File: src/rtl/display_scanner.sv
// display_scanner: multiplexed 7-segment scanner with per-frame input snapshot,
// leading-zero suppression, inter-digit blanking and brightness windowing.
module display_scanner #(
    parameter int N_DIGITOS    = 4,
    parameter int CLK_DIV      = 500,
    parameter int T_MUESTRA    = 100,
    parameter int T_BLANKING   = 10,
    parameter int DIG_ACT_BAJO = 1,
    parameter int SEG_ACT_BAJO = 0
) (
    input  logic                   clk,
    input  logic                   reset_n,
    input  logic [4*N_DIGITOS-1:0] numero,
    input  logic [N_DIGITOS-1:0]   puntos,
    input  logic [N_DIGITOS-1:0]   apagar,
    input  logic                   supresion_ceros,
    input  logic [3:0]             brillo,
    output logic [7:0]             segmentos,
    output logic [N_DIGITOS-1:0]   digitos,
    output logic                   frame_tick
);
    localparam int PW = $clog2(CLK_DIV);
    localparam logic [N_DIGITOS-1:0] DIG_OFF = (DIG_ACT_BAJO != 0) ? '1 : '0;
    localparam logic [7:0] SEG_OFF = (SEG_ACT_BAJO != 0) ? '1 : '0;
    typedef enum logic {MUESTRA, BLANKING} state_t;
    state_t state, state_n;
    logic [PW-1:0] pres;
    logic tick, new_frame, z, bl, pt, lit;
    logic [2:0] idx, idx_n;
    logic [9:0] cnt, cnt_n, k;
    logic [4*N_DIGITOS-1:0] s_num, s_num_n;
    logic [N_DIGITOS-1:0] s_pts, s_pts_n, s_apg, s_apg_n, dig_on;
    logic s_sup, s_sup_n;
    logic [3:0] s_bri, s_bri_n, nib;
    logic [7:0] seg_on;
    logic [15:0] k16, win16;
    function automatic logic [6:0] dec(input logic [3:0] n);
        case (n)
            4'h0: dec = 7'h3F; 4'h1: dec = 7'h06; 4'h2: dec = 7'h5B; 4'h3: dec = 7'h4F;
            4'h4: dec = 7'h66; 4'h5: dec = 7'h6D; 4'h6: dec = 7'h7D; 4'h7: dec = 7'h07;
            4'h8: dec = 7'h7F; 4'h9: dec = 7'h6F; 4'hA: dec = 7'h77; 4'hB: dec = 7'h7C;
            4'hC: dec = 7'h39; 4'hD: dec = 7'h5E; 4'hE: dec = 7'h79; default: dec = 7'h71;
        endcase
    endfunction
    assign tick = pres == PW'(CLK_DIV - 1);
    always_ff @(posedge clk or negedge reset_n) begin
        if (!reset_n) pres <= '0;
        else pres <= tick ? '0 : pres + PW'(1);
    end
    always_comb begin
        state_n   = state;
        idx_n     = idx;
        cnt_n     = cnt;
        new_frame = 1'b0;
        if (tick) begin
            if (cnt == 10'd0) begin
                if (state == MUESTRA) begin
                    state_n = BLANKING;
                    cnt_n   = 10'(T_BLANKING - 1);
                end else begin
                    state_n   = MUESTRA;
                    idx_n     = (idx == 3'd0) ? 3'(N_DIGITOS - 1) : idx - 3'd1;
                    cnt_n     = 10'(T_MUESTRA - 1);
                    new_frame = idx == 3'd0;
                end
            end else cnt_n = cnt - 10'd1;
        end
    end
    assign s_num_n = new_frame ? numero : s_num;
    assign s_pts_n = new_frame ? puntos : s_pts;
    assign s_apg_n = new_frame ? apagar : s_apg;
    assign s_sup_n = new_frame ? supresion_ceros : s_sup;
    assign s_bri_n = new_frame ? brillo : s_bri;
    // Outputs are derived from next-cycle values so they change on the same edge as the FSM.
    always_comb begin
        z   = 1'b1;
        nib = 4'd0;
        pt  = 1'b0;
        bl  = 1'b0;
        for (int i = N_DIGITOS - 1; i >= 0; i--) begin
            z = z & (s_num_n[4*i +: 4] == 4'd0);
            if (3'(i) == idx_n) begin
                nib = s_num_n[4*i +: 4];
                pt  = s_pts_n[i];
                bl  = s_apg_n[i] | (s_sup_n & z & (i != 0));
            end
        end
    end
    assign k      = 10'(T_MUESTRA - 1) - cnt_n;
    assign k16    = {2'b00, k, 4'b0000};
    assign win16  = 16'({1'b0, s_bri_n} + 5'd1) * 16'(T_MUESTRA);
    assign lit    = (state_n == MUESTRA) && !bl && (k16 < win16);
    assign dig_on = lit ? N_DIGITOS'(1) << idx_n : '0;
    assign seg_on = lit ? {pt, dec(nib)} : 8'h00;
    always_ff @(posedge clk or negedge reset_n) begin
        if (!reset_n) begin
            state      <= BLANKING;
            idx        <= '0;
            cnt        <= '0;
            s_num      <= '0;
            s_pts      <= '0;
            s_apg      <= '0;
            s_sup      <= 1'b0;
            s_bri      <= '0;
            digitos    <= DIG_OFF;
            segmentos  <= SEG_OFF;
            frame_tick <= 1'b0;
        end else begin
            state      <= state_n;
            idx        <= idx_n;
            cnt        <= cnt_n;
            s_num      <= s_num_n;
            s_pts      <= s_pts_n;
            s_apg      <= s_apg_n;
            s_sup      <= s_sup_n;
            s_bri      <= s_bri_n;
            digitos    <= dig_on ^ DIG_OFF;
            segmentos  <= seg_on ^ SEG_OFF;
            frame_tick <= new_frame;
        end
    end
endmodule

File: config.mk
export PLATFORM = ihp-sg13g2
export DESIGN_NAME = display_scanner
export DESIGN_NICKNAME = d
export VERILOG_FILES = /design/src/rtl/display_scanner.sv
export SDC_FILE = /design/constraint.sdc
export NUM_CORES = 1
export LEC_CHECK = 0
export ABC_CLOCK_PERIOD_IN_PS = 2000
export BUFFER_PORTS_ARGS = -buffer_cell sg13g2_buf_2
export CAP_MARGIN = 20
export CORE_AREA = 22 22 142 145
export DETAILED_ROUTE_END_ITERATION = 7
export DIE_AREA = 0 0 164 167
export GPL_TIMING_DRIVEN = 0
export PLACE_DENSITY = 0.84
export SLEW_MARGIN = 25
export SYNTH_ARGS = -nofsm -noshare
export SYNTH_HDL_FRONTEND = slang
export SYNTH_SLANG_ARGS = --single-unit
File: constraint.sdc
create_clock -name clk -period 2 [get_ports clk]
set_input_delay 0.5 -clock clk [delete_from_list [all_inputs] [get_ports clk]]
set_output_delay 0.5 -clock clk [all_outputs]
set_load 0.1 [all_outputs]
Word-level counts from Yosys, hierarchy flattened:

Memory sizes are Yosys's and may differ from the RTL's.
Cells that the tools add are included.

* register bits: 65
* bits in read-only memories: 112
* output and inout port bits: 13
* logic and storage cells: 77
* memories kept: 1

* add/sub/neg operators: 5
* multiply operators: 1
* $lt $le $gt $ge: 1
* eq/ne operators: 4
* shift operators: 1
* mux-type cells: 33
* bitwise logic cells: 10
* reduce and logical (&&, ||, !) cells: 9

Memory list
* (no name shown): words 16, width 7, read ports 1, clocked after Yosys merged registers in 0, wr ports 0, RTL line 38 `case (n)`

Operators by type and width (count)
* $mux 4: 8
* $mux 10: 2
* $mux 16: 1
* $mux 1: 15
* $lt 14x12->1: 1
* $logic_not 4->1: 3
* $mux 3: 4
* $logic_not 10->1: 1
* $mul 5x5->10 const B: 1
* $sub 10x1->10 const B: 1
* $sub 7x10->10 const A: 1
* $add 9x1->9 const B: 1
* $eq 9x9->1 const B: 1
* $mux 9: 1
* $mux 8: 1
* $mux 7: 1
* $eq 2x3->1 const A: 2
* $logic_not 3->1: 2
* $add 4x1->5 const B: 1
* $and 1x1->1: 5
* $not 4->4: 1
* $shl 1x3->4 const A: 1
* $eq 1x3->1 const A: 1
* $or 1x1->1: 3
* 4 further kinds: 5

Logic depth before layout (Yosys ltp):

* depth in word-level cells: 17
* depth in mapped cells: 13

Worst setup path after synthesis:

No wires, ideal clock.

* path type: flip-flop to flip-flop
* start: register cnt[6]
* end: register segmentos[2]
* setup time: 0.138 ns
* arrival time: 1.741 ns
* setup slack: 0.121 ns
* stages on the path, launching flop included: 14
* path buffers: 4
* cells stage by stage: dfrbpq_1 > buf_8 > or4_1 > nor3_2 > nand4_1 > buf_4 > buf_8 > mux2_1 > nor2b_1 > a221oi_1 > nand4_1 > a21o_1 > buf_4 > a221oi_1

* cells in the longest elaborated chain, start to end: 15
* elaborated cells on any way between the ends: 47
* classes of those cells: 3 x add/sub; 1 x mul; 1 x order compare; 3 x eq/ne; 21 x mux; 9 x bitwise; 8 x reduce/logical; 1 x memory

Ends and longest elaborated chain
* start: declaration: RTL line 30 `logic [9:0] cnt, cnt_n, k;`
* start signal: assignment: RTL line 111 `cnt <= cnt_n;`
* branches (longest 14 deep; another with $lt 14x12->1)
* $mux 8 *: RTL line 94 `assign seg_on = lit ? {pt, dec(nib)} : 8'h00;`
* via seg_on[2]: RTL line 35 `logic [7:0] seg_on;`
* end signal: assignment: RTL line 118 `segmentos <= seg_on ^ SEG_OFF;`
* end: declaration: RTL line 18 `output logic [7:0] segmentos,`

Mark *: on every way through the listed nets, which the timed path passes.

Final worst setup path:

* start: register cnt[6]
* end: register segmentos[3]

Same word-level chain as after synthesis.

==> flow_summary.json <==
{
  "die_y_um": 167,
  "status": "finished, violations left",
  "clk_latency_ns": 0.33,
  "yosysUniqueCellTypes": 37,
  "rsz0062_at_grt": "true",
  "core_area_um2": 14500,
  "fin_skew_ns": 0.00447,
  "setup_viol": 12,
  "gp_congestion": 0.515,
  "highest_layer": "Metal5",
  "die-area_um2": 27400,
  "dieWidth_um": 164,
  "clock_sinks": 65,
  "wl_per_cell_um": 27.3,
  "period_minus_slack_ns": 2.21,
  "post-route-period-util": 1.10,
  "numCtsBuffers": 17,
  "cts_tree": "done",
  "synth_top_cell_by_area": "dfrbpq_1",
  "initial_core_util": 0.527,
  "syn_area_um2": 7620,
  "synth.ff_latch_count": 65,
  "switching_power_mw": 0.504,
  "drive_above_1_share": 0.217,
  "slew_viol_final": 0,
  "route.metal4.wl_mm": 1.63,
  "gr-total-overflow": 0,
  "violations": "fanout limit, setup timing",
  "pwr-share-seq": 0.597,
  "critPathTopFamily": "simple AND/OR/NAND/NOR gates",
  "num_tap_cells": 0,
  "hold_buffers": 0,
  "worstPathMaxFanout": 6,
  "cp-start-kind": "register",
  "fin_nets": 649,
  "crit_slowest_cell": "or4_1",
  "io_pins": 44,
  "postRouteAntennaNets": 0,
  "relSlewSlack": 0.890,
  "wl_mm": 17.2,
  "dr_wl_metal3_mm": 7.23,
  "area_delta_synth_final_pct": 22.9,
  "peakVddDrop_mv": 3.92,
  "io_buffers": 41,
  "drt_iter0_drc": 272,
  "cp.arrival_ns": 2.41,
  "p_int_mw": 2.46,
  "synth_top_area_frac": 0.418,
  "rows": 32,
  "clockBufferDepth": 2,
  "worstHoldPathType": "register to register",
  "setup_ws_ns": -0.206,
  "post-route-drc-count": 0,
  "swShare": 0.170,
  "grt_pass1_wl_mm": 26.3,
  "synth.area.top_cells": "dfrbpq_1 42%, mux2_1 11%, nor2_1 3.8%",
  "design_area_um2": 9370,
  "cts-root-buf": "buf_4",
  "synth_nets": 504,
  "max_cap_violations": 0,
  "grt_max_degree": 17,
  "path_clk_slew_ns": 0.03,
  "cp_slowest_stage_delay_ns": 0.24,
  "p_comb_frac": 0.056,
  "power_density_nw_per_um2": 316,
  "power.total_mw": 2.96,
  "max_freq_ghz": 0.453,
  "yosys_warnings": 1,
  "syn_avg_cell_area_um2": 16.1,
  "endpoint_kind": "register",
  "final_common_cell": "buf_1",
  "place_area_um2": 8230,
  "gr-usage-all-layers": 0.0840,
  "hold_viol_final": 0,
  "hpwl_mm": 11.8,
  "grt_pass1_vias": 4052,
  "p_clk_frac": 0.347,
  "avgViaCountPerCell": 6.71,
  "seq_area_frac_synth": 0.418,
  "p_leak_nw": 394,
  "crit_chain": "buf_8 > or4_1 > nor3_2 > buf_2 > nand3_1 > buf_4 > nand4_1 > nand4_1 > a221oi_1 > buf_4 > buf_8 > nand2_2 > buf_1 > a22oi_1 > a21oi_1",
  "critical_path_class": "register to register",
  "wl_metal2_mm": 8.38,
  "n_antenna_cell": 0,
  "mostFrequentLayoutCells": "81 x buf_1, 62 x buf_2, 60 x dfrbpq_1",
  "worstPathRequired_ns": 2.21,
  "cp_num_buf_inv": 6,
  "htree_levels": 4,
  "synthCells": 473,
  "dr.pass1.iters": 4,
  "fill_cells": 661,
  "num_vias": 4236,
  "antenna_found_initial": 0,
  "tightest_slew_ns": 0.276,
  "fanout_violations": 1
}
final cells by class:
| cell class | count | area (um2) | share of cell area |
|---|---|---|---|
| sequential | 65 | 3190 | 0.341 |
| inverter | 26 | 145 | 0.0155 |
| multi-input combinational | 343 | 3940 | 0.420 |
| clock inverter | 15 | 81.6 | 0.00872 |
| timing repair buffer | 129 | 1200 | 0.128 |
| clock buffer | 17 | 392 | 0.0418 |
| buffer | 36 | 419 | 0.0447 |
kinds of logic after synthesis:
family / after synthesis / synth area share
mux: 45 / 0.107
buf+inv: 65 / 0.0764
compound gates: 74 / 0.104
flops: 65 / 0.418
simple gates: 201 / 0.251
xor+xnor: 23 / 0.0438
metrics by stage:
stage / std cells / hold WS (ns) / setup TNS [ns] / worst slack [ns] / utilization
floorplan: 473 / 0.258 / 0 / 0.121 / -
global placement: 514 / 0.269 / -0.818 / -0.114 / 0.553
detailed placement: 547 / 0.277 / -5.88 / -0.591 / 0.569
finish: 631 / 0.298 / -1.60 / -0.206 / 0.648
global route: 631 / 0.323 / -2.80 / -0.278 / 0.648
CTS: 614 / 0.291 / -0.227 / -0.0515 / 0.633
registers in the layout (all words and copies together), names as in the netlist:
register,count
cnt,10
digitos,4
frame_tick,1
idx,3
pres,9
s_apg,4
s_bri,4
s_num,16
s_pts,4
s_sup,1
segmentos,8
state,1
worst paths after layout:
check | startpoint | to | slack (ns) | depth (start not counted)
max | cnt[6] | segmentos[3] | -0.21 | 15
max in group asynchronous | reset_n | s_num[9] | 0.98 | 4
min in group asynchronous | reset_n | s_pts[0] | 0.62 | 3
max reg2reg | cnt[6] | segmentos[3] | -0.21 | 15
min | pres[0] | pres[0] | 0.30 | 1
min reg2reg | pres[0] | pres[0] | 0.30 | 1
Yosys cell counts (all sizes together):
cell type / instances
dfrbpq: 65
mux2: 45
nor2: 41
buf: 39
nand2: 33
nand3: 30
inv: 26
o21ai: 26
a21oi: 21
xnor2: 17
nand4: 16
a221oi: 15
nor4: 15
nor3: 13
and2: 11
nor2b: 10
nand2b: 8
a22oi: 7
nand3b: 6
or2: 6
xor2: 6
a21o: 5
or4: 5
and4: 4
and3: 2
or3: 1
power groups by stage:
stage	clock [mW]	sequential (mW)	combinational, mW
floorplan	0	1.78	0.0812
global placement	0	1.78	0.130
detailed placement	0	1.78	0.146
CTS	1.03	1.77	0.159
global route	1.09	1.77	0.179
finish	1.03	1.77	0.166
metal layers:
metal   track usage  vias to the layer above
Metal1            -                     2029
Metal5            0                        -
Metal3        0.124                      292
Metal4      0.00639                        2
Metal2        0.216                     1913
timing repair:
| action | 4_1_cts | 5_1_grt |
|---|---|---|
| setup buffers | 38 | 17 |
| setup endpoints to repair | 25 | 12 |
| pin swaps | 30 | 17 |
| gates resized for setup | 48 | 10 |
No activity file was read; power rests on OpenSTA's default activity.
